`config.mk`:
```
export PLATFORM = ihp-sg13g2
export DESIGN_NAME = mdr_host_sequencer_flat
export DESIGN_NICKNAME = d
export VERILOG_FILES = /design/src/rtl/mdr_host_sequencer_if.sv /design/src/rtl/mdr_host_sequencer.sv /design/src/flat_wrapper.sv
export SDC_FILE = /design/constraint.sdc
export NUM_CORES = 1
export LEC_CHECK = 0
export ABC_AREA = 1
export ABC_CLOCK_PERIOD_IN_PS = 3800
export BUFFER_PORTS_ARGS = -buffer_cell sg13g2_buf_2
export CAP_MARGIN = 30
export CORE_AREA = 20 20 176 179
export CTS_BUF_LIST = sg13g2_buf_8
export DETAILED_ROUTE_END_ITERATION = 10
export DIE_AREA = 0 0 196 199
export PLACE_DENSITY = 0.69
export RECOVER_POWER = 25
export SYNTH_ARGS = -nofsm -noshare
export SYNTH_HDL_FRONTEND = slang
export SYNTH_SLANG_ARGS = --single-unit
```
`constraint.sdc`:
```
create_clock -name clk -period 3.8 [get_ports clk]
set_clock_uncertainty 0.15 [all_clocks]
set_input_delay 0.76 -clock clk [delete_from_list [all_inputs] [get_ports clk]]
set_output_delay 0.76 -clock clk [all_outputs]
set_load 0.005 [all_outputs]
```
`src/rtl/mdr_host_sequencer_if.sv`:
```
// Bundle of the command/response handshake and the MDR operand-loading bus.
// The master modport is the sequencer's view; slave is the command source plus MDR side.
interface mdr_host_sequencer_if #(
  parameter int unsigned DW = 16
);
  logic          req_valid;
  logic          req_ready;
  logic [1:0]    req_op;
  logic [DW-1:0] req_x;
  logic [DW-1:0] req_y;
  logic          rsp_valid;
  logic          rsp_ready;
  logic [DW-1:0] rsp_result;
  logic [DW-1:0] rsp_reminder;
  logic          rsp_error;
  logic          rsp_timeout;
  logic          mdr_start;
  logic [1:0]    mdr_op;
  logic          mdr_load;
  logic [DW-1:0] mdr_data;
  logic          mdr_load_x;
  logic          mdr_load_y;
  logic          mdr_ready;
  logic          mdr_error;
  logic [DW-1:0] mdr_result;
  logic [DW-1:0] mdr_reminder;

  modport master (
    input  req_valid, req_op, req_x, req_y, rsp_ready,
    input  mdr_load_x, mdr_load_y, mdr_ready, mdr_error, mdr_result, mdr_reminder,
    output req_ready, rsp_valid, rsp_result, rsp_reminder, rsp_error, rsp_timeout,
    output mdr_start, mdr_op, mdr_load, mdr_data
  );

  modport slave (
    output req_valid, req_op, req_x, req_y, rsp_ready,
    output mdr_load_x, mdr_load_y, mdr_ready, mdr_error, mdr_result, mdr_reminder,
    input  req_ready, rsp_valid, rsp_result, rsp_reminder, rsp_error, rsp_timeout,
    input  mdr_start, mdr_op, mdr_load, mdr_data
  );
endinterface

```
`src/rtl/mdr_host_sequencer.sv`:
```
// Initiator-side sequencer for the MDR unit: takes one command, walks the MDR
// operand-loading protocol, and returns the captured result with a timeout watchdog.
module mdr_host_sequencer #(
  parameter int unsigned DW      = 16,
  parameter int unsigned TIMEOUT = 1024
) (
  input  logic                 clk,
  input  logic                 rst,
  mdr_host_sequencer_if.master bus
);

  localparam int unsigned   CW        = $clog2(TIMEOUT + 32'd2);
  localparam int unsigned   TO_LAST   = (TIMEOUT == 32'd0) ? 32'd0 : TIMEOUT - 32'd1;
  localparam logic [CW-1:0] TO_LAST_C = CW'(TO_LAST);
  localparam logic [1:0]    OP_SQRT   = 2'b10;
  localparam logic [1:0]    OP_ILL    = 2'b11;

  typedef enum logic [3:0] {
    S_IDLE     = 4'd0,
    S_START    = 4'd1,
    S_WAIT_LX  = 4'd2,
    S_LOAD_X   = 4'd3,
    S_GAP_X    = 4'd4,
    S_WAIT_LY  = 4'd5,
    S_LOAD_Y   = 4'd6,
    S_GAP_Y    = 4'd7,
    S_WAIT_RDY = 4'd8,
    S_RESP     = 4'd9
  } state_t;

  state_t        state_q, state_d;
  logic [1:0]    op_q, op_d;
  logic [DW-1:0] x_q, x_d, y_q, y_d;
  logic [CW-1:0] cnt_q, cnt_d;
  logic          req_ready_q, req_ready_d;
  logic          rsp_valid_q, rsp_valid_d;
  logic [DW-1:0] rsp_result_q, rsp_result_d;
  logic [DW-1:0] rsp_reminder_q, rsp_reminder_d;
  logic          rsp_error_q, rsp_error_d;
  logic          rsp_timeout_q, rsp_timeout_d;
  logic          mdr_start_q, mdr_start_d;
  logic [1:0]    mdr_op_q, mdr_op_d;
  logic          mdr_load_q, mdr_load_d;
  logic [DW-1:0] mdr_data_q, mdr_data_d;
  logic          evt_s;
  logic          wd_hit_s;

  // Progress event awaited by the current WAIT state, and watchdog expiry.
  always_comb begin
    evt_s = 1'b0;
    case (state_q)
      S_WAIT_LX:  evt_s = bus.mdr_load_x;
      S_WAIT_LY:  evt_s = bus.mdr_load_y;
      S_WAIT_RDY: evt_s = bus.mdr_ready;
      default:    evt_s = 1'b0;
    endcase
    wd_hit_s = (TIMEOUT != 32'd0) && (cnt_q == TO_LAST_C);
  end

  // Next state and next values of every registered output.
  always_comb begin
    state_d        = state_q;
    op_d           = op_q;
    x_d            = x_q;
    y_d            = y_q;
    cnt_d          = {CW{1'b0}};
    rsp_valid_d    = rsp_valid_q;
    rsp_result_d   = rsp_result_q;
    rsp_reminder_d = rsp_reminder_q;
    rsp_error_d    = rsp_error_q;
    rsp_timeout_d  = rsp_timeout_q;
    mdr_op_d       = mdr_op_q;
    case (state_q)
      S_IDLE: begin
        if (bus.req_valid) begin
          op_d = bus.req_op;
          x_d  = bus.req_x;
          y_d  = bus.req_y;
          if (bus.req_op == OP_ILL) begin
            state_d     = S_RESP;
            rsp_valid_d = 1'b1;
            rsp_error_d = 1'b1;
          end else begin
            state_d  = S_START;
            mdr_op_d = bus.req_op;
          end
        end else begin
          state_d = S_IDLE;
        end
      end
      S_START: state_d = S_WAIT_LX;
      S_WAIT_LX, S_WAIT_LY, S_WAIT_RDY: begin
        // Error wins over any simultaneous progress event or watchdog expiry.
        if (bus.mdr_error) begin
          state_d        = S_RESP;
          rsp_valid_d    = 1'b1;
          rsp_error_d    = 1'b1;
          rsp_result_d   = {DW{1'b0}};
          rsp_reminder_d = {DW{1'b0}};
        end else if (evt_s) begin
          case (state_q)
            S_WAIT_LX: state_d = S_LOAD_X;
            S_WAIT_LY: state_d = S_LOAD_Y;
            default: begin
              state_d        = S_RESP;
              rsp_valid_d    = 1'b1;
              rsp_error_d    = 1'b0;
              rsp_result_d   = bus.mdr_result;
              rsp_reminder_d = bus.mdr_reminder;
            end
          endcase
        end else if (wd_hit_s) begin
          state_d        = S_RESP;
          rsp_valid_d    = 1'b1;
          rsp_timeout_d  = 1'b1;
          rsp_error_d    = 1'b0;
          rsp_result_d   = {DW{1'b0}};
          rsp_reminder_d = {DW{1'b0}};
        end else begin
          cnt_d = cnt_q + CW'(1);
        end
      end
      S_LOAD_X: state_d = S_GAP_X;
      S_GAP_X: begin
        if (op_q == OP_SQRT) begin
          state_d = S_WAIT_RDY;
        end else begin
          state_d = S_WAIT_LY;
        end
      end
      S_LOAD_Y: state_d = S_GAP_Y;
      S_GAP_Y:  state_d = S_WAIT_RDY;
      S_RESP: begin
        if (bus.rsp_ready) begin
          state_d        = S_IDLE;
          rsp_valid_d    = 1'b0;
          rsp_result_d   = {DW{1'b0}};
          rsp_reminder_d = {DW{1'b0}};
          rsp_error_d    = 1'b0;
          rsp_timeout_d  = 1'b0;
          mdr_op_d       = 2'b00;
        end else begin
          state_d = S_RESP;
        end
      end
      default: state_d = S_IDLE;
    endcase

    req_ready_d = (state_d == S_IDLE);
    mdr_start_d = (state_d == S_START);
    mdr_load_d  = (state_d == S_LOAD_X) || (state_d == S_LOAD_Y);
    case (state_d)
      S_LOAD_X, S_GAP_X: mdr_data_d = x_q;
      S_LOAD_Y, S_GAP_Y: mdr_data_d = y_q;
      default:           mdr_data_d = {DW{1'b0}};
    endcase
  end

  // State, captured command, watchdog and output registers.
  always_ff @(posedge clk or posedge rst) begin
    if (rst) begin
      state_q        <= S_IDLE;
      op_q           <= 2'b00;
      x_q            <= {DW{1'b0}};
      y_q            <= {DW{1'b0}};
      cnt_q          <= {CW{1'b0}};
      req_ready_q    <= 1'b1;
      rsp_valid_q    <= 1'b0;
      rsp_result_q   <= {DW{1'b0}};
      rsp_reminder_q <= {DW{1'b0}};
      rsp_error_q    <= 1'b0;
      rsp_timeout_q  <= 1'b0;
      mdr_start_q    <= 1'b0;
      mdr_op_q       <= 2'b00;
      mdr_load_q     <= 1'b0;
      mdr_data_q     <= {DW{1'b0}};
    end else begin
      state_q        <= state_d;
      op_q           <= op_d;
      x_q            <= x_d;
      y_q            <= y_d;
      cnt_q          <= cnt_d;
      req_ready_q    <= req_ready_d;
      rsp_valid_q    <= rsp_valid_d;
      rsp_result_q   <= rsp_result_d;
      rsp_reminder_q <= rsp_reminder_d;
      rsp_error_q    <= rsp_error_d;
      rsp_timeout_q  <= rsp_timeout_d;
      mdr_start_q    <= mdr_start_d;
      mdr_op_q       <= mdr_op_d;
      mdr_load_q     <= mdr_load_d;
      mdr_data_q     <= mdr_data_d;
    end
  end

  assign bus.req_ready    = req_ready_q;
  assign bus.rsp_valid    = rsp_valid_q;
  assign bus.rsp_result   = rsp_result_q;
  assign bus.rsp_reminder = rsp_reminder_q;
  assign bus.rsp_error    = rsp_error_q;
  assign bus.rsp_timeout  = rsp_timeout_q;
  assign bus.mdr_start    = mdr_start_q;
  assign bus.mdr_op       = mdr_op_q;
  assign bus.mdr_load     = mdr_load_q;
  assign bus.mdr_data     = mdr_data_q;

endmodule

```
`src/flat_wrapper.sv`:
```
// flat-port wrapper written by rule: the top's interface ports become plain ports
module mdr_host_sequencer_flat 
#(
  parameter int unsigned DW      = 16,
  parameter int unsigned TIMEOUT = 1024
)
  (clk, rst, bus_req_valid, bus_req_op, bus_req_x, bus_req_y, bus_rsp_ready, bus_mdr_load_x, bus_mdr_load_y, bus_mdr_ready, bus_mdr_error, bus_mdr_result, bus_mdr_reminder, bus_req_ready, bus_rsp_valid, bus_rsp_result, bus_rsp_reminder, bus_rsp_error, bus_rsp_timeout, bus_mdr_start, bus_mdr_op, bus_mdr_load, bus_mdr_data);
  mdr_host_sequencer_if #(.DW(DW)) bus_i ();
  input  logic clk;
  input  logic rst;
  input wire logic [$bits(bus_i.req_valid)-1:0] bus_req_valid;
  input wire logic [$bits(bus_i.req_op)-1:0] bus_req_op;
  input wire logic [$bits(bus_i.req_x)-1:0] bus_req_x;
  input wire logic [$bits(bus_i.req_y)-1:0] bus_req_y;
  input wire logic [$bits(bus_i.rsp_ready)-1:0] bus_rsp_ready;
  input wire logic [$bits(bus_i.mdr_load_x)-1:0] bus_mdr_load_x;
  input wire logic [$bits(bus_i.mdr_load_y)-1:0] bus_mdr_load_y;
  input wire logic [$bits(bus_i.mdr_ready)-1:0] bus_mdr_ready;
  input wire logic [$bits(bus_i.mdr_error)-1:0] bus_mdr_error;
  input wire logic [$bits(bus_i.mdr_result)-1:0] bus_mdr_result;
  input wire logic [$bits(bus_i.mdr_reminder)-1:0] bus_mdr_reminder;
  output wire logic [$bits(bus_i.req_ready)-1:0] bus_req_ready;
  output wire logic [$bits(bus_i.rsp_valid)-1:0] bus_rsp_valid;
  output wire logic [$bits(bus_i.rsp_result)-1:0] bus_rsp_result;
  output wire logic [$bits(bus_i.rsp_reminder)-1:0] bus_rsp_reminder;
  output wire logic [$bits(bus_i.rsp_error)-1:0] bus_rsp_error;
  output wire logic [$bits(bus_i.rsp_timeout)-1:0] bus_rsp_timeout;
  output wire logic [$bits(bus_i.mdr_start)-1:0] bus_mdr_start;
  output wire logic [$bits(bus_i.mdr_op)-1:0] bus_mdr_op;
  output wire logic [$bits(bus_i.mdr_load)-1:0] bus_mdr_load;
  output wire logic [$bits(bus_i.mdr_data)-1:0] bus_mdr_data;
  assign bus_i.req_valid = bus_req_valid;
  assign bus_i.req_op = bus_req_op;
  assign bus_i.req_x = bus_req_x;
  assign bus_i.req_y = bus_req_y;
  assign bus_i.rsp_ready = bus_rsp_ready;
  assign bus_i.mdr_load_x = bus_mdr_load_x;
  assign bus_i.mdr_load_y = bus_mdr_load_y;
  assign bus_i.mdr_ready = bus_mdr_ready;
  assign bus_i.mdr_error = bus_mdr_error;
  assign bus_i.mdr_result = bus_mdr_result;
  assign bus_i.mdr_reminder = bus_mdr_reminder;
  assign bus_req_ready = bus_i.req_ready;
  assign bus_rsp_valid = bus_i.rsp_valid;
  assign bus_rsp_result = bus_i.rsp_result;
  assign bus_rsp_reminder = bus_i.rsp_reminder;
  assign bus_rsp_error = bus_i.rsp_error;
  assign bus_rsp_timeout = bus_i.rsp_timeout;
  assign bus_mdr_start = bus_i.mdr_start;
  assign bus_mdr_op = bus_i.mdr_op;
  assign bus_mdr_load = bus_i.mdr_load;
  assign bus_mdr_data = bus_i.mdr_data;
  mdr_host_sequencer #(.DW(DW), .TIMEOUT(TIMEOUT)) u_core (.clk(clk), .rst(rst), .bus(bus_i));
endmodule
```
`ihp-sg13g2_excerpts/config.mk`:
```
# From ihp-sg13g2/config.mk (excerpt)
# A value set with ?= is a default, which the design's own settings replace.
export DONT_USE_CELLS += \
sg13g2_lgcp_1 \
sg13g2_sighold \
sg13g2_slgcp_1 \
sg13g2_dfrbp_2
export IO_PLACER_V ?= Metal2
export IO_PLACER_H ?= Metal3
export CORE_MARGIN ?= 17.5
export PLACE_DENSITY ?= 0.65
export MIN_ROUTING_LAYER    ?= Metal2
export MAX_ROUTING_LAYER    ?= Metal5
```
`ihp-sg13g2_excerpts/tech.lef`:
```
# From ihp-sg13g2/lef/sg13g2_tech.lef (excerpt)
LAYER Metal1
  TYPE ROUTING ;
  DIRECTION HORIZONTAL ;
  PITCH 0.42 ;
  WIDTH 0.16 ;
END Metal1
LAYER Metal2
  TYPE ROUTING ;
  DIRECTION VERTICAL ;
  PITCH 0.48 ;
  WIDTH 0.20 ;
END Metal2
LAYER Metal3
  TYPE ROUTING ;
  DIRECTION HORIZONTAL ;
  PITCH 0.42 ;
  WIDTH 0.20 ;
END Metal3
LAYER Metal4
  TYPE ROUTING ;
  DIRECTION VERTICAL ;
  PITCH 0.48 ;
  WIDTH 0.20 ;
END Metal4
LAYER Metal5
  TYPE ROUTING ;
  DIRECTION HORIZONTAL ;
  PITCH 0.42 ;
  WIDTH 0.20 ;
END Metal5
# From ihp-sg13g2/lef/sg13g2_stdcell.lef (excerpt)
SITE CoreSite
  CLASS CORE ;
  SIZE 0.48 BY 3.78 ;
END CoreSite
```
`ihp-sg13g2_excerpts/setRC.tcl`:
```
# From ihp-sg13g2/setRC.tcl (excerpt)
# kohm/um and pF/um, for estimates until the routed wires are extracted.
set_layer_rc -layer Metal2 -resistance 2.53519E-03 -capacitance 1.69121E-04
set_layer_rc -layer Metal3 -resistance 1.54329E-03 -capacitance 1.82832E-04
set_layer_rc -layer Metal4 -resistance 6.31424E-04 -capacitance 1.66454E-04
set_layer_rc -layer Metal5 -resistance 6.84051E-04 -capacitance 8.57431E-05
set_wire_rc -signal -resistance 2.07259E-03 -capacitance 1.73072E-04
set_wire_rc -clock -resistance 2.48603E-03 -capacitance 1.44812E-04
```
`ihp-sg13g2_excerpts/cells.lib`:
```
/* Parts of the Liberty data used for synthesis and timing (excerpt, values as in the source).
   Cells: for some kinds of gate, the type with the most total area after synthesis (run 1). Some
   cells of the worst setup path after synthesis (run 1) are included. Some of that path's arcs have
   their delay table, in full. Further tables are examples, with their first few index points only.
   Everything else is left out. */
/* ihp-sg13g2/lib/sg13g2_stdcell_typ_1p20V_25C.lib */
library (sg13g2_stdcell_typ_1p20V_25C) {
  delay_model : table_lookup;
  capacitive_load_unit (1,pf);
  leakage_power_unit : "1pW";
  time_unit : "1ns";
  voltage_unit : "1V";
  input_threshold_pct_fall : 50;
  input_threshold_pct_rise : 50;
  nom_temperature : 25;
  nom_voltage : 1.2;
  output_threshold_pct_fall : 50;
  output_threshold_pct_rise : 50;
  slew_lower_threshold_pct_fall : 20;
  slew_lower_threshold_pct_rise : 20;
  slew_upper_threshold_pct_fall : 80;
  slew_upper_threshold_pct_rise : 80;
  operating_conditions (sg13g2_stdcell_typ_1p20V_25C) {
    process : 1;
    temperature : 25;
    voltage : 1.2;
  }
  power_lut_template (POWER_7x7ds1) {
    variable_1 : input_transition_time;
    variable_2 : total_output_net_capacitance;
  }
  lu_table_template (TIMING_DELAY_7x7ds1) {
    variable_1 : input_net_transition;
    variable_2 : total_output_net_capacitance;
  }
  power_lut_template (passive_POWER_7x1ds1) {
    variable_1 : input_transition_time;
  }
  cell (sg13g2_and3_1) {
    area : 12.7008;
    pin (X) {
      direction : "output";
      function : "(A*B*C)";
      timing () {
        related_pin : "A";
        timing_sense : positive_unate;
        timing_type : combinational;
        cell_fall (TIMING_DELAY_7x7ds1) {
          index_1 ("0.0186, 0.0966, 0.174, 0.3294, 0.6408, 1.263, 2.5074");
          index_2 ("0.001, 0.0234, 0.039, 0.0648, 0.108, 0.18, 0.3");
          values ( \
            "0.0603311, 0.11736, 0.152359, 0.209954, 0.305861, 0.465554, 0.731839", \
            "0.0950463, 0.153547, 0.18865, 0.246168, 0.342223, 0.501956, 0.768754", \
            "0.117302, 0.177467, 0.212699, 0.270265, 0.366204, 0.526106, 0.792165", \
            "0.148083, 0.212674, 0.248002, 0.305694, 0.401699, 0.561547, 0.82798", \
            "0.188985, 0.262033, 0.298036, 0.355207, 0.450967, 0.610199, 0.876677", \
            "0.238122, 0.325056, 0.362373, 0.420243, 0.516256, 0.675306, 0.940994", \
            "0.29496, 0.403625, 0.446033, 0.507632, 0.604822, 0.764567, 1.03049" \
          );
        }
      }
    }
    pin (A) {
      direction : "input";
      capacitance : 0.00253572;
    }
    pin (B) {
      direction : "input";
      capacitance : 0.00251441;
    }
    pin (C) {
      direction : "input";
      capacitance : 0.00252248;
    }
  }
  cell (sg13g2_buf_8) {
    area : 23.5872;
    pin (X) {
      direction : "output";
      function : "A";
      timing () {
        related_pin : "A";
        timing_sense : positive_unate;
        timing_type : combinational;
        cell_rise (TIMING_DELAY_7x7ds1) {
          index_1 ("0.0186, 0.0966, 0.174, 0.3294, 0.6408, 1.263, 2.5074");
          index_2 ("0.001, 0.1872, 0.312, 0.5184, 0.864, 1.44, 2.4");
          values ( \
            "0.0558704, 0.128711, 0.172578, 0.244419, 0.365035, 0.565099, 0.898737", \
            "0.0936785, 0.167695, 0.211413, 0.283443, 0.403843, 0.604508, 0.938082", \
            "0.118276, 0.194256, 0.23788, 0.309986, 0.430223, 0.630608, 0.964049", \
            "0.153844, 0.234287, 0.277558, 0.348997, 0.468887, 0.668695, 1.00243", \
            "0.202884, 0.292883, 0.335451, 0.406911, 0.526009, 0.725633, 1.05896", \
            "0.269509, 0.377137, 0.419155, 0.489546, 0.608051, 0.806617, 1.13888", \
            "0.359444, 0.487487, 0.536873, 0.606497, 0.725066, 0.923544, 1.25452" \
          );
        }
      }
    }
    pin (A) {
      direction : "input";
      capacitance : 0.00856578;
    }
  }
  cell (sg13g2_dfrbpq_1) {
    area : 48.9888;
    cell_leakage_power : 510.516;
    pin (Q) {
      direction : "output";
      function : "IQ";
    }
    pin (CLK) {
      direction : "input";
      capacitance : 0.00276968;
      internal_power () {
        rise_power (passive_POWER_7x1ds1) {
          index_1 ("0.0186, 0.0966");
          values ( \
            "0.0110468, 0.0106605" \
          );
        }
      }
    }
    pin (D) {
      direction : "input";
      capacitance : 0.00141962;
    }
    pin (RESET_B) {
      direction : "input";
      capacitance : 0.00508666;
    }
    ff (IQ,IQN) {
      clear : "RESET_B'";
      clocked_on : "CLK";
      next_state : "D";
    }
  }
  cell (sg13g2_inv_1) {
    area : 5.4432;
    cell_leakage_power : 63.0032;
    pin (Y) {
      direction : "output";
      function : "!(A)";
    }
    pin (A) {
      direction : "input";
      capacitance : 0.00286745;
    }
  }
  cell (sg13g2_mux2_1) {
    area : 18.144;
    cell_leakage_power : 246.339;
    pin (X) {
      direction : "output";
      function : "(!S*A0)+(S*A1)";
      internal_power () {
        related_pin : "S";
        rise_power (POWER_7x7ds1) {
          index_1 ("0.0186, 0.0966, 0.174");
          index_2 ("0.001, 0.0234, 0.039");
          values ( \
            "0.00907677, 0.00945737, 0.00948487", \
            "0.00898543, 0.00934673, 0.00940513", \
            "0.00895423, 0.00924473, 0.00930633" \
          );
        }
      }
    }
    pin (A0) {
      direction : "input";
      capacitance : 0.00278055;
    }
    pin (A1) {
      direction : "input";
      capacitance : 0.00288461;
    }
    pin (S) {
      direction : "input";
      capacitance : 0.00505031;
    }
  }
  cell (sg13g2_nand2_2) {
    area : 10.8864;
    pin (Y) {
      direction : "output";
      function : "!(A*B)";
      timing () {
        related_pin : "A";
        timing_sense : negative_unate;
        timing_type : combinational;
        cell_fall (TIMING_DELAY_7x7ds1) {
          index_1 ("0.0186, 0.0966, 0.174, 0.3294, 0.6408, 1.263, 2.5074");
          index_2 ("0.001, 0.0468, 0.078, 0.1296, 0.216, 0.36, 0.6");
          values ( \
            "0.027759, 0.128487, 0.194985, 0.3049, 0.488909, 0.795165, 1.30555", \
            "0.0486642, 0.169885, 0.237191, 0.347275, 0.531201, 0.837848, 1.34838", \
            "0.0604594, 0.205843, 0.277278, 0.388975, 0.572965, 0.879277, 1.39052", \
            "0.0763355, 0.262417, 0.345925, 0.467489, 0.655471, 0.962134, 1.4726", \
            "0.099341, 0.346731, 0.452737, 0.598365, 0.809961, 1.12933, 1.64114", \
            "0.131764, 0.467953, 0.607116, 0.796369, 1.05556, 1.42464, 1.97195", \
            "0.178595, 0.631576, 0.82412, 1.07624, 1.41814, 1.88283, 2.53313" \
          );
        }
      }
    }
    pin (A) {
      direction : "input";
      capacitance : 0.00559162;
    }
    pin (B) {
      direction : "input";
      capacitance : 0.00571313;
    }
  }
  cell (sg13g2_nand3_1) {
    area : 9.072;
    cell_leakage_power : 87.1848;
    pin (Y) {
      direction : "output";
      function : "!(A*B*C)";
    }
    pin (A) {
      direction : "input";
      capacitance : 0.00287977;
    }
    pin (B) {
      direction : "input";
      capacitance : 0.00300949;
    }
    pin (C) {
      direction : "input";
      capacitance : 0.00297917;
    }
  }
  cell (sg13g2_o21ai_1) {
    area : 9.072;
    cell_leakage_power : 126.64;
    pin (Y) {
      direction : "output";
      function : "!((A1+A2)*B1)";
    }
    pin (A1) {
      direction : "input";
      capacitance : 0.00337155;
    }
    pin (A2) {
      direction : "input";
      capacitance : 0.0033406;
    }
    pin (B1) {
      direction : "input";
      capacitance : 0.00320963;
    }
  }
}
```
* Word-level counts from Yosys, hierarchy flattened
Index checks and enable logic that the tools add are counted.
Operators by class: $add $sub $neg 1, equal/unequal tests 26, multiplexer cells 45, reduce and logical (&&, ||, !) cells 15
Operator list (count):
- two-way mux 16 bit | 8
- one-hot mux 16 bit (2 select lines) | 3
- two-way mux 11 bit | 4
- one-hot mux 4 bit (8 select lines) | 1
- equality test 4 x 3 -> 1 bit, second input constant | 7
- two-way mux 4 bit | 7
- two-way mux 1 bit | 13
- equality test 4 x 2 -> 1 bit, second input constant | 3
- adder 11 x 1 -> 11 bit, second input constant | 1
- equality test 11 x 10 -> 1 bit, second input constant | 1
- != test 2 bit, second input constant | 5
- one-hot mux 1 bit (3 select lines) | 3
- equality test 4 x 1 -> 1 bit, second input constant | 2
- equality test 4 bit, second input constant | 2
- logical NOT 4 bit | 2
- one-hot mux 4 bit (2 select lines) | 1
- AND reduction 4 bit | 2
- two-way mux 2 bit | 3
- AND reduction 6 bit | 1
- OR reduction 2 bit | 3
- AND reduction 5 bit | 1
- equality test 2 bit, second input constant | 2
- != test 2 x 1 -> 1 bit, second input constant | 2
- != test 4 x 2 -> 1 bit, second input constant | 1
- other kinds (8) | 9
Storage, ports and cells: bits in registers 105, input bits 74, output and inout bits 56

* Longest topological paths before layout
Gate-level depths: netlist (run 1).
word-level depth 8, depth in mapped cells 17, mapped depth without buffers 16

* Worst setup path after synthesis (run 1)
OpenSTA, ideal clock, no wires.
kind input-to-reg, from in bus_mdr_ready, to reg u_core.mdr_data_q[10] (netlist: u_core.bus.mdr_data[10]), library setup time 0.117 ns, data arrival time 1.791 ns, data required time 3.533 ns, path slack 1.742 ns, cell stages on the path 13, path buffers 1, cell sequence nand4_1 o21ai_1 nor2_1 nor2_2 nand2_1 and3_1 nor2b_2 nor2_2 nand3_1 nand2_2 buf_8 nand2_2 nand2_2
Between the ends: longest elaborated chain between the ends 7
RTL lines:
- start: declaration | RTL line flat_wrapper.sv:18 | input wire logic [$bits(bus_i.mdr_ready)-1:0] bus_mdr_ready;
- one-hot mux 1 bit (3 select lines) (*) | RTL line mdr_host_sequencer.sv:51 | case (state_q)
- two-way mux 4 bit (*) | RTL line mdr_host_sequencer.sv:100 | end else if (evt_s) begin
- two-way mux 4 bit (*) | RTL line mdr_host_sequencer.sv:94 | if (bus.mdr_error) begin
- one-hot mux 4 bit (8 select lines) (*) | RTL line mdr_host_sequencer.sv:73 | case (state_q)
- equality test 4 x 3 -> 1 bit or equality test 4 x 2 -> 1 bit (tied branches) | RTL line mdr_host_sequencer.sv:152 | case (state_d)
- OR reduction 2 bit | RTL line mdr_host_sequencer.sv:152
- one-hot mux 16 bit (2 select lines) (*) | RTL line mdr_host_sequencer.sv:152
- named net u_core.mdr_data_d[10] | RTL line mdr_host_sequencer.sv:44 | logic [DW-1:0] mdr_data_q, mdr_data_d;
- end signal: assignment | RTL line mdr_host_sequencer.sv:176 | mdr_data_q <= {DW{1'b0}};
- end signal: assignment | RTL line mdr_host_sequencer.sv:192 | mdr_data_q <= mdr_data_d;
- end: declaration | RTL line mdr_host_sequencer.sv:44
The timed path passes the listed nets; every way through them passes the cells marked *. A chain may end at the register's enable or synchronous reset.

* Final worst setup path (run 1)
from in bus_mdr_ready, to reg u_core.rsp_result_q[1] (netlist: u_core.bus.rsp_result[1])
Between the ends: longest elaborated chain between the ends 4
RTL lines:
- one-hot mux 1 bit (3 select lines) (*) | RTL line mdr_host_sequencer.sv:51
- two-way mux 16 bit | RTL line mdr_host_sequencer.sv:100
- two-way mux 16 bit | RTL line mdr_host_sequencer.sv:94
- one-hot mux 16 bit (2 select lines) | RTL line mdr_host_sequencer.sv:73
- end signal: assignment | RTL line mdr_host_sequencer.sv:169 | rsp_result_q <= {DW{1'b0}};
- end signal: assignment | RTL line mdr_host_sequencer.sv:185 | rsp_result_q <= rsp_result_d;
- end: declaration | RTL line mdr_host_sequencer.sv:37 | logic [DW-1:0] rsp_result_q, rsp_result_d;
Mark *: on every way between the ends. The rest lies on a longest branch, timed or not.

* The excerpt's cells in the synthesized netlist (run 1)
Instances and area:
- dfrbpq_1 | count 105, area 5143.8 um2
- mux2_1 | count 34, area 616.9 um2
- nand3_1 | count 44, area 399.2 um2
- inv_1 | count 70, area 381.0 um2
- o21ai_1 | count 42, area 381.0 um2
- nand2_2 | count 25, area 272.2 um2
- buf_8 | count 5, area 117.9 um2
- and3_1 | count 1, area 12.7 um2
- other types (16) | count 121, area 1023.3 um2
- total | count 447, area 8348.1 um2

* Worst setup path after synthesis (run 1), arc by arc
OpenSTA, ideal clock, no wires.
Start of the path: kind input-to-reg, arrival at the input port 0.7600 ns
Arc by arc:
- nand4_1 | arc D to Y, edge in and out rise to fall, input slew 0.0000 ns, fanout 2, load capacitance 0.0057 pF, arc delay 0.1136 ns
- o21ai_1 | arc B1 to Y, edge in and out fall to rise, input slew 0.1074 ns, fanout 2, load capacitance 0.0060 pF, arc delay 0.0741 ns
- nor2_1 | arc B to Y, edge in and out rise to fall, input slew 0.1027 ns, fanout 4, load capacitance 0.0139 pF, arc delay 0.0891 ns
- nor2_2 | arc B to Y, edge in and out fall to rise, input slew 0.0641 ns, fanout 6, load capacitance 0.0160 pF, arc delay 0.0940 ns
- nand2_1 | arc A to Y, edge in and out rise to fall, input slew 0.0890 ns, fanout 4, load capacitance 0.0112 pF, arc delay 0.1010 ns
- and3_1 | arc A to X, edge in and out fall to fall, input slew 0.0842 ns, fanout 1, load capacitance 0.0026 pF, arc delay 0.0938 ns
- nor2b_2 | arc B_N to Y, edge in and out fall to fall, input slew 0.0228 ns, fanout 2, load capacitance 0.0083 pF, arc delay 0.0815 ns
- nor2_2 | arc B to Y, edge in and out fall to rise, input slew 0.0308 ns, fanout 1, load capacitance 0.0031 pF, arc delay 0.0409 ns
- nand3_1 | arc C to Y, edge in and out rise to fall, input slew 0.0349 ns, fanout 1, load capacitance 0.0055 pF, arc delay 0.0900 ns
- nand2_2 | arc A to Y, edge in and out fall to rise, input slew 0.0752 ns, fanout 7, load capacitance 0.0263 pF, arc delay 0.0801 ns
- buf_8 | arc A to X, edge in and out rise to rise, input slew 0.0712 ns, fanout 10, load capacitance 0.0568 pF, arc delay 0.1035 ns
- nand2_2 | arc A to Y, edge in and out rise to fall, input slew 0.0433 ns, fanout 1, load capacitance 0.0055 pF, arc delay 0.0449 ns
- nand2_2 | arc A to Y, edge in and out fall to rise, input slew 0.0336 ns, fanout 1, load capacitance 0.0014 pF, arc delay 0.0246 ns
End of the path: data arrival time 1.7912 ns, data required time 3.5327 ns, path slack 1.7415 ns

==> results.toml, run 1 <==
[final_layout]
fin_util = 0.414
final_cell_mix = "dfrbpq_1, buf_2, inv_1"
diodes = 0
drive_above_1_share = 0.249
num-fill-cells = 1486
multiInputGateArea_um2 = 2600
seqCellArea_um2 = 5140
design_area_um2 = 9980
nets = 692
area_delta_synth_final_pct = 19.5
mostFrequentLayoutCell = "dfrbpq_1"

[cts]
cts_hold_buffers = 0
htreeDepth = 4
clock_latency_ns = 0.24
cts_buffers = 17
cts_sinks = 105
post_cts_resized = 0
cts_tree = "done"
cts_buffer_depth = 2
cts_setup_buffers = 0
clk_pin_slew_ns = 0.03
cts-root-buf = "buf_8"

[floorplan]
taps = 0
core-area_um2 = 24100
dieArea_um2 = 39000
die_w_um = 196
fp.dieH_um = 199
pin_count = 130
initial_core_util = 0.346
rows = 41

[timing]
hold_viol = 0
setup_violations = 0
setup-tns-final_ns = 0
setup_ws_ns = 1.34
fmax_mhz = 407
drv_slew = 0
fin_crit_sh = 0.647
drv_fanout = 1
rsz0062_at_grt = "no"
relSlewSlack = 0.886
period_minus_slack_ns = 2.46
whs_ns = 0.134
tightest_slew_ns = 0.285

[global_routing]
use_metal2 = 0.141
grt-ovfl-total = 0
antenna_found_initial = 0
grt_pass1_wl_um = 25800
grt_usage = 0.0591
grt_pass1_vias = 3759
grt_start_max_net_pins = 17
use_metal3 = 0.100
grt.busiest_layer = "Metal2"
use_metal4 = 0

[setup_path]
arrival_ns = 2.40
crit_chain = "buf_2 > nand4_1 > o21ai_1 > nor2_1 > nor2_2 > nand2_1 > nand3_1 > nor2_2 > buf_1 > buf_1 > buf_1 > nand3_1 > o21ai_1"
cpMostUsedCell = "buf_1"
setup.worst_path.end_class = "register"
startpoint_type = "input pin"
max_stage_delay_ns = 0.19
worst-path-max-fanout = 8
cp.required_ns = 3.75
critPathBufInv = 4
crit_type = "in -> reg"
crit_slowest_cell = "buf_1"
path_delay_family = "simple AND/OR/NAND/NOR gates"

[yosys]
synth-seq-area-share = 0.616
syn_avg_cell_area_um2 = 18.7
synth_warnings = 1
ys_ff_latch = 105
ys_types = 24
synth_nets = 521
syn-cell-area_um2 = 8350
synth_cells = 447

[placement]
hpwl_um = 13700
placed_cell_area_um2 = 9600
routabilityCongestion = 0.560
port_buffers = 129
pre_cts_ws_ns = 1.09

[drt]
via_count = 3479
drt_iter0_markers = 129
drt-total-wl_um = 16900
drc = 0
first_pass_iters = 4
ant_nets = 0
wl_per_cell_um = 27.2
via_per_inst = 5.58

[status]
status = "finished, violations left"
failed_checks = "fanout limit"

[power]
peakVddDrop_v = 0.00437
power_switching_uw = 898
pwr-share-comb = 0.248
clkPwrFrac = 0.163
swShare = 0.244
leakage_nw = 936
powerDensity_nw_per_um2 = 369
pwr-share-seq = 0.589
p_int_mw = 2.78

[min_path]
hp-class = "reg -> reg"

[job]
maxCapViolCount = 0
routing by layer:
| metal | vias to the layer above | wire length, um |
|---|---|---|
| Metal5 | - | 0 |
| Metal3 | 24 | 7820 |
| Metal4 | 0 | 64 |
| Metal2 | 1585 | 9060 |
| Metal1 | 1870 | - |
path summary, 6_finish.rpt:
| kind | start | to | slack, ns | depth (start not counted) |
|---|---|---|---|---|
| min in group asynchronous | rst | u_core.x_q[9]$_DFFE_PP0P_ | 0.65 | 2 |
| setup reg to reg | u_core.cnt_q[0]$_DFF_PP0_ | u_core.bus.rsp_result[1]$_DFFE_PP0P_ | 1.38 | 13 |
| max in group asynchronous | rst | u_core.y_q[13]$_DFFE_PP0P_ | 1.87 | 6 |
| hold / removal | u_core.cnt_q[0]$_DFF_PP0_ | u_core.cnt_q[0]$_DFF_PP0_ | 0.13 | 1 |
| hold reg to reg | u_core.cnt_q[0]$_DFF_PP0_ | u_core.cnt_q[0]$_DFF_PP0_ | 0.13 | 1 |
| setup / recovery | bus_mdr_ready | u_core.bus.rsp_result[1]$_DFFE_PP0P_ | 1.34 | 13 |
worst register-to-register path, stage by stage (launching register included):
cell,delay (ns)
dfrbpq_1,0.20
nand2_2,0.08
nor3_2,0.14
nand4_1,0.23
nor3_2,0.16
nand3_1,0.22
nand2_2,0.10
nand3_1,0.10
nor2_2,0.18
buf_1,0.20
buf_1,0.17
buf_1,0.18
nand3_1,0.10
o21ai_1,0.07
cell type report:
type,instances,area share
clock buffer,17,0.0402
clock inverter,7,0.00382
inverter,71,0.0389
multi-input combinational,254,0.261
sequential,105,0.515
timing repair buffer,169,0.141
registers in the layout, indices dropped and copies added, names as in the netlist:
register and count:
u_core.state_q 4, u_core.x_q 16, u_core.bus.mdr_op 2, u_core.y_q 16, u_core.bus.mdr_data 16, u_core.bus.req_ready 1, u_core.op_q 2, u_core.bus.rsp_valid 1
u_core.bus.rsp_result 16, u_core.bus.mdr_start 1, u_core.bus.rsp_reminder 16, u_core.bus.rsp_timeout 1, u_core.bus.rsp_error 1, u_core.cnt_q 11, u_core.bus.mdr_load 1
through the flow:
step / power [mW] / std cells
floorplan: 2.84 / 447
global placement: 3.09 / 599
detailed placement: 3.13 / 599
CTS: 3.74 / 623
global route: 3.88 / 623
finish: 3.68 / 623
power by group through the flow:
stage / registers [mW] / logic (mW) / clock network [mW]
after floorplan: 2.17 / 0.670 / 0
after global placement: 2.18 / 0.916 / 0
after detailed placement: 2.19 / 0.941 / 0
after CTS: 2.18 / 0.946 / 0.620
after global routing: 2.20 / 1.02 / 0.658
final: 2.17 / 0.911 / 0.601
cell families after synthesis:
| group | Yosys count | synth area share |
|---|---|---|
| buffers and inverters | 88 | 0.0717 |
| AO/OA/AOI/OAI | 50 | 0.0563 |
| multiplexers | 34 | 0.0739 |
| AND/OR/NAND/NOR | 170 | 0.182 |
| flip-flops | 105 | 0.616 |
synthesized netlist by cell type, drive strengths merged:
library cell	instances	share of area
nor3	13	0.016
a21oi	7	0.0089
nand2	73	0.074
and3	1	0.0015
mux2	34	0.074
and2	2	0.0022
nand4	3	0.0039
buf	17	0.025
dfrbpq	105	0.62
a221oi	1	0.0017
nor2	28	0.027
nor4	1	0.0026
inv	71	0.047
o21ai	42	0.046
nand3	44	0.048
nor2b	5	0.0067
Power figures use the tool's default switching activity.
==> run 2, diff against run 1 <==
--- a/config.mk
+++ b/config.mk
@@ -5,15 +5,15 @@
 export SDC_FILE = /design/constraint.sdc
 export NUM_CORES = 1
 export LEC_CHECK = 0
-export ABC_AREA = 1
-export ABC_CLOCK_PERIOD_IN_PS = 3800
+export ABC_AREA = 0
+export ABC_CLOCK_PERIOD_IN_PS = 2200
 export BUFFER_PORTS_ARGS = -buffer_cell sg13g2_buf_2
 export CAP_MARGIN = 30
-export CORE_AREA = 20 20 176 179
+export CORE_AREA = 20 20 178 181
 export CTS_BUF_LIST = sg13g2_buf_8
 export DETAILED_ROUTE_END_ITERATION = 10
-export DIE_AREA = 0 0 196 199
-export PLACE_DENSITY = 0.69
+export DIE_AREA = 0 0 198 201
+export PLACE_DENSITY = 0.7
 export RECOVER_POWER = 25
 export SYNTH_ARGS = -nofsm -noshare
 export SYNTH_HDL_FRONTEND = slang
==> constraint.sdc (replaced) <==
create_clock -name clk -period 2.2 [get_ports clk]
set_clock_uncertainty 0.15 [all_clocks]
set_input_delay 0.44 -clock clk [delete_from_list [all_inputs] [get_ports clk]]
set_output_delay 0.44 -clock clk [all_outputs]
set_load 0.005 [all_outputs]
==> run 2 against run 1 <==
Effect of this change: count of clock-buffer cells in the layout did not move; global-route usage fell by 0.094 points; first-iteration DRC count rose by 0.78%; largest cell class unchanged; power rose by 77%; the flow still finishes with violations (fanout limit); sequential share of layout area fell by 1.7 points; non-clock buffer count rose by 11; final area rose by 3.4%.
==> results.toml, run 2 <==
[status]
status = "finished, violations left"
failed_checks = "fanout limit"

[floorplan]
taps = 0
dieArea_um2 = 39800
fp.dieH_um = 201
rows = 41
die_w_um = 198
initial_core_util = 0.350
pin_count = 130
core-area_um2 = 24400

[min_path]
holdPathEnd = "u_core.op_q[1]$_DFFE_PP0P_"
hp-class = "reg -> reg"
min_from = "u_core.op_q[1]$_DFFE_PP0P_"
holdPathStages = 2

[timing]
drv_fanout = 1
whs_ns = 0.136
hold_viol = 0
drv_slew = 0
fmax_mhz = 549
tightest_slew_ns = 0.427
relSlewSlack = 0.830
fin_crit_sh = 0.828
period_minus_slack_ns = 1.82
setup_violations = 0
rsz0062_at_grt = "no"
setup-tns-final_ns = 0

[final_layout]
drive_above_1_share = 0.278
nets = 656
mostFrequentLayoutCell = "buf_2"
area_delta_synth_final_pct = 20.8
fin_util = 0.423
diodes = 0
final_cell_mix = "buf_2, dfrbpq_1, mux2_1"

[cts]
cts_hold_buffers = 0
post_cts_resized = 0
cts_sinks = 105
clock_latency_ns = 0.23
cts_setup_buffers = 0
cts_buffer_depth = 2
cts-root-buf = "buf_8"
htreeDepth = 4
clk_pin_slew_ns = 0.03
cts_buffers = 17
cts_tree = "done"

[yosys]
synth-seq-area-share = 0.602
synthFlopType = "dfrbpq_1"
syn_avg_cell_area_um2 = 21.2
synth_nets = 476
ys_types = 34
synth_warnings = 1
yosysMostFrequentCell = "dfrbpq_1"
ys_ff_latch = 105
yosysTopAreaCellShare = 0.602
synth_cells = 402
syn-cell-area_um2 = 8540
synth_area_leader_cell = "dfrbpq_1"
synthTopCellsByCount = "dfrbpq_1, mux2_1, and2_1"
synthTopCellsByArea = "dfrbpq_1, mux2_1, and2_1, a22oi_1, o21ai_1"

[setup_path]
crit_path_start = "u_core.cnt_q[0]$_DFF_PP0_"
r2r_cells = 7
startpoint_type = "register"
cp.required_ns = 2.16
arrival_ns = 1.78
setup.worst_path.end_class = "register"
crit_type = "reg -> reg"
r2r-end = "u_core.bus.rsp_result[15]$_DFFE_PP0P_"
worst-path-max-fanout = 7
r2r-start = "u_core.cnt_q[0]$_DFF_PP0_"
rrSetupSlack_ns = 0.38

[global_routing]
grt-ovfl-total = 0
grt_pass1_wl_um = 26200
antenna_found_initial = 0
grt_usage = 0.0582
grt_pass1_vias = 3742
grt_start_max_net_pins = 17

[placement]
hpwl_um = 13900
routabilityCongestion = 0.541
port_buffers = 129

[power]
peakVddDrop_v = 0.00530
powerDensity_nw_per_um2 = 632
leakage_nw = 943

[drt]
drt-total-wl_um = 17400
first_pass_iters = 4
drt_iter0_markers = 130
ant_nets = 0
wl_per_cell_um = 29.6
via_count = 3499
drc = 0
via_per_inst = 5.96

[job]
maxCapViolCount = 0
-- run 2: area by class of cell --
class,count,area (um2)
Inverter,28,152
Timing Repair Buffer,180,1590
Fill cell,1457,14100
Multi-Input combinational cell,250,3000
Clock buffer,17,401
Clock inverter,7,38.1
Sequential cell,105,5140
-- run 2: how the worst max path moves through the flow --
stage	slack (ns)	endpoint	cells after the start
2_1_floorplan	0.48	u_core.bus.mdr_data[0]$_DFF_PP0_	1
3_3_place_gp	0.41	u_core.bus.rsp_result[15]$_DFFE_PP0P_	8
3_5_place_dp	0.34	u_core.bus.rsp_result[15]$_DFFE_PP0P_	8
4_1_cts	0.39	u_core.bus.rsp_result[15]$_DFFE_PP0P_	7
5_1_grt	0.24	u_core.bus.rsp_result[15]$_DFFE_PP0P_	7
6_report	0.38	u_core.bus.rsp_result[15]$_DFFE_PP0P_	7
-- run 2: power by group --
part	switching (mW)	internal [mW]
Clock	0.456	0.573
Sequential	0.226	3.47
Combinational	0.774	1.02
-- run 2: metrics by stage --
step	setup slack [ns]	instance area [um2]	std cells	total power [mW]
finish	0.378	10300	587	6.52
global route	0.240	10300	587	6.83
CTS	0.392	10300	587	6.58
detailed placement	0.339	9890	563	5.53
global placement	0.411	9890	563	5.48
floorplan	0.483	8540	402	5.00
-- run 2: metal layers --
metal | vias to the layer above | track usage | routed length [um]
Metal4 | 4 | 0.000910 | 471
Metal5 | - | 0 | 20
Metal2 | 1591 | 0.157 | 9810
Metal1 | 1824 | - | -
Metal3 | 80 | 0.0841 | 7070
-- run 2: logic make-up after synthesis --
kind of cell,count (synthesis),synth area share
XOR/XNOR,10,0.0170
AO/OA/AOI/OAI,57,0.0681
AND/OR/NAND/NOR,117,0.125
multiplexers,66,0.141
buffers and inverters,47,0.0472
flip-flops,105,0.602
-- run 2: critical path: stages (launching register included) --
cell and delay, ns:
dfrbpq_1 0.24, nand4_1 0.22, nor4_2 0.33, nor3_2 0.12, a22oi_1 0.14, nand2_2 0.14
buf_1 0.19, mux2_2 0.18
==> run 3, diff against run 2 <==
--- a/config.mk
+++ b/config.mk
@@ -6,14 +6,14 @@
 export NUM_CORES = 1
 export LEC_CHECK = 0
 export ABC_AREA = 0
-export ABC_CLOCK_PERIOD_IN_PS = 2200
+export ABC_CLOCK_PERIOD_IN_PS = 1900
 export BUFFER_PORTS_ARGS = -buffer_cell sg13g2_buf_2
 export CAP_MARGIN = 30
 export CORE_AREA = 20 20 178 181
 export CTS_BUF_LIST = sg13g2_buf_8
 export DETAILED_ROUTE_END_ITERATION = 10
 export DIE_AREA = 0 0 198 201
-export PLACE_DENSITY = 0.7
+export PLACE_DENSITY = 0.68
 export RECOVER_POWER = 25
 export SYNTH_ARGS = -nofsm -noshare
 export SYNTH_HDL_FRONTEND = slang
==> constraint.sdc (replaced) <==
create_clock -name clk -period 1.9 [get_ports clk]
set_clock_uncertainty 0.15 [all_clocks]
set_input_delay 0.38 -clock clk [delete_from_list [all_inputs] [get_ports clk]]
set_output_delay 0.38 -clock clk [all_outputs]
set_load 0.005 [all_outputs]
==> run 3 against run 2 <==
Effect of this change: register-to-register slack worse by 0.26 ns; the run still ends with fanout limit unresolved; sequential power up 16%; final area down 0.35%; first-iteration DRC count up 9.2%; power up 15%; worst hold slack worse by 0.00085 ns.
==> results.toml, run 3 (synthesized netlist as in run 2, its figures left out) <==
[timing]
setup_violations = 0
fmax_mhz = 563
drv_slew = 0
tightest_slew_ns = 0.350
setup-tns-final_ns = 0
setup_ws_ns = 0.122
rsz0062_at_grt = "no"
hold_viol = 0
relSlewSlack = 0.861
fin_crit_sh = 0.936
drv_fanout = 1
period_minus_slack_ns = 1.78
whs_ns = 0.135

[setup_path]
path_delay_family = "buffers and inverters"
r2r_cells = 8
r2r-start = "u_core.state_q[0]$_DFF_PP0_"
cp.required_ns = 1.86
arrival_ns = 1.74
critPathBufInv = 2
r2r-end = "u_core.bus.rsp_result[12]$_DFFE_PP0P_"
setup.worst_path.end_class = "register"
rrSetupSlack_ns = 0.12
cpMostUsedCell = "mux2_1"
worst-path-max-fanout = 8
startpoint_type = "register"
crit_type = "reg -> reg"
crit_slowest_cell = "dfrbpq_1"
max_stage_delay_ns = 0.24
crit_chain = "buf_1 > nor2_2 > a22oi_1 > o21ai_1 > mux2_1 > nand2_2 > buf_2 > mux2_1"

[final_layout]
fin_util = 0.422
nets = 656
final_cell_mix = "buf_2, dfrbpq_1, mux2_1"
diodes = 0
drive_above_1_share = 0.279
area_delta_synth_final_pct = 20.4
mostFrequentLayoutCell = "buf_2"

[global_routing]
grt-ovfl-total = 0
grt_usage = 0.0597
grt_pass1_vias = 3703
grt_start_max_net_pins = 17
grt_pass1_wl_um = 26600
antenna_found_initial = 0

[drt]
drt_iter0_markers = 142
ant_nets = 0
via_per_inst = 5.96
drc = 0
wl_metal3_um = 7490
wl_per_cell_um = 30.1
via_count = 3496
drt-total-wl_um = 17700
wl_metal4_um = 340
first_pass_iters = 4
wl_metal2_um = 9830

[cts]
cts-root-buf = "buf_8"
cts_setup_buffers = 0
cts_sinks = 105
clock_latency_ns = 0.23
cts_buffers = 17
cts_tree = "done"
cts_buffer_depth = 2
clk_pin_slew_ns = 0.03
post_cts_resized = 0
cts_hold_buffers = 0
htreeDepth = 4

[placement]
routabilityCongestion = 0.537
hpwl_um = 14400
pre_cts_ws_ns = 0.0811
port_buffers = 129

[power]
power_switching_mw = 1.70
leakage_nw = 943
pwr-share-seq = 0.570
peakVddDrop_v = 0.00719
swShare = 0.227
p_int_mw = 5.81
pwr-share-comb = 0.271
powerDensity_nw_per_um2 = 731
clkPwrFrac = 0.159

[floorplan]
core-area_um2 = 24400
taps = 0
die_w_um = 198
pin_count = 130
rows = 41
fp.dieH_um = 201
dieArea_um2 = 39800
initial_core_util = 0.350

[job]
maxCapViolCount = 0

[min_path]
holdPathEnd = "u_core.op_q[0]$_DFFE_PP0P_"
hp-class = "reg -> reg"
min_from = "u_core.op_q[0]$_DFFE_PP0P_"
holdPathStages = 2

[status]
failed_checks = "fanout limit"
status = "finished, violations left"
==> run 3: cell types whose count changed in the layout (fill, tap and decap cells not counted) <==
cell and change:
buf_4 +1, buf_1 -1, buf_2 +3, buf_8 -3
==> run 3: worst max-delay path by stage <==
stage                                      startpoint                                     to  slack (ns)  depth (start not counted)
after floorplan                                   rst       u_core.bus.mdr_data[0]$_DFF_PP0_        0.24                          1
after global routing      u_core.state_q[0]$_DFF_PP0_  u_core.bus.rsp_result[12]$_DFFE_PP0P_        0.04                          8
final                     u_core.state_q[0]$_DFF_PP0_  u_core.bus.rsp_result[12]$_DFFE_PP0P_        0.12                          8
after CTS                 u_core.state_q[0]$_DFF_PP0_   u_core.bus.rsp_result[6]$_DFFE_PP0P_        0.09                          8
after global placement                 bus_mdr_load_y  u_core.bus.rsp_result[11]$_DFFE_PP0P_        0.16                          8
after detailed placement               bus_mdr_load_y  u_core.bus.rsp_result[12]$_DFFE_PP0P_        0.08                          9
==> run 3: area by class of cell <==
class	instances	area, um2
fill	1464	14100
multi-input combinational	250	3000
clock inverter	7	38.1
clock buffer	17	401
sequential	105	5140
timing repair buffer	180	1550
inverter	28	152
==> run 3: through the flow <==
step,std cells,instance area (um2),power [mW]
after floorplan,402,8540,5.78
after global placement,563,9850,6.30
after detailed placement,563,9850,6.36
after CTS,587,10300,7.57
after global routing,587,10300,7.87
final,587,10300,7.52
==> run 3: worst register-to-register path, delay by kind of cell (launching register included) <==
kind	cells	stage delay, ns
compound gates	2	0.33
buf+inv	2	0.33
flops	1	0.24
mux	2	0.33
simple gates	2	0.27
==> run 3: power by group through the flow <==
stage               Clock, mW  Combinational, mW  Sequential [mW]
floorplan                   0               1.55             4.23
global placement            0               2.00             4.30
detailed placement          0               2.03             4.33
CTS                      1.23               2.05             4.29
global route             1.30               2.23             4.34
finish                   1.20               2.03             4.28
==> run 3: layer usage <==
metal	up-vias	part of all wire	track usage
Metal5	-	0	0
Metal4	0	0.019	0
Metal3	78	0.42	0.0903
Metal2	1595	0.56	0.157
Metal1	1823	-	-
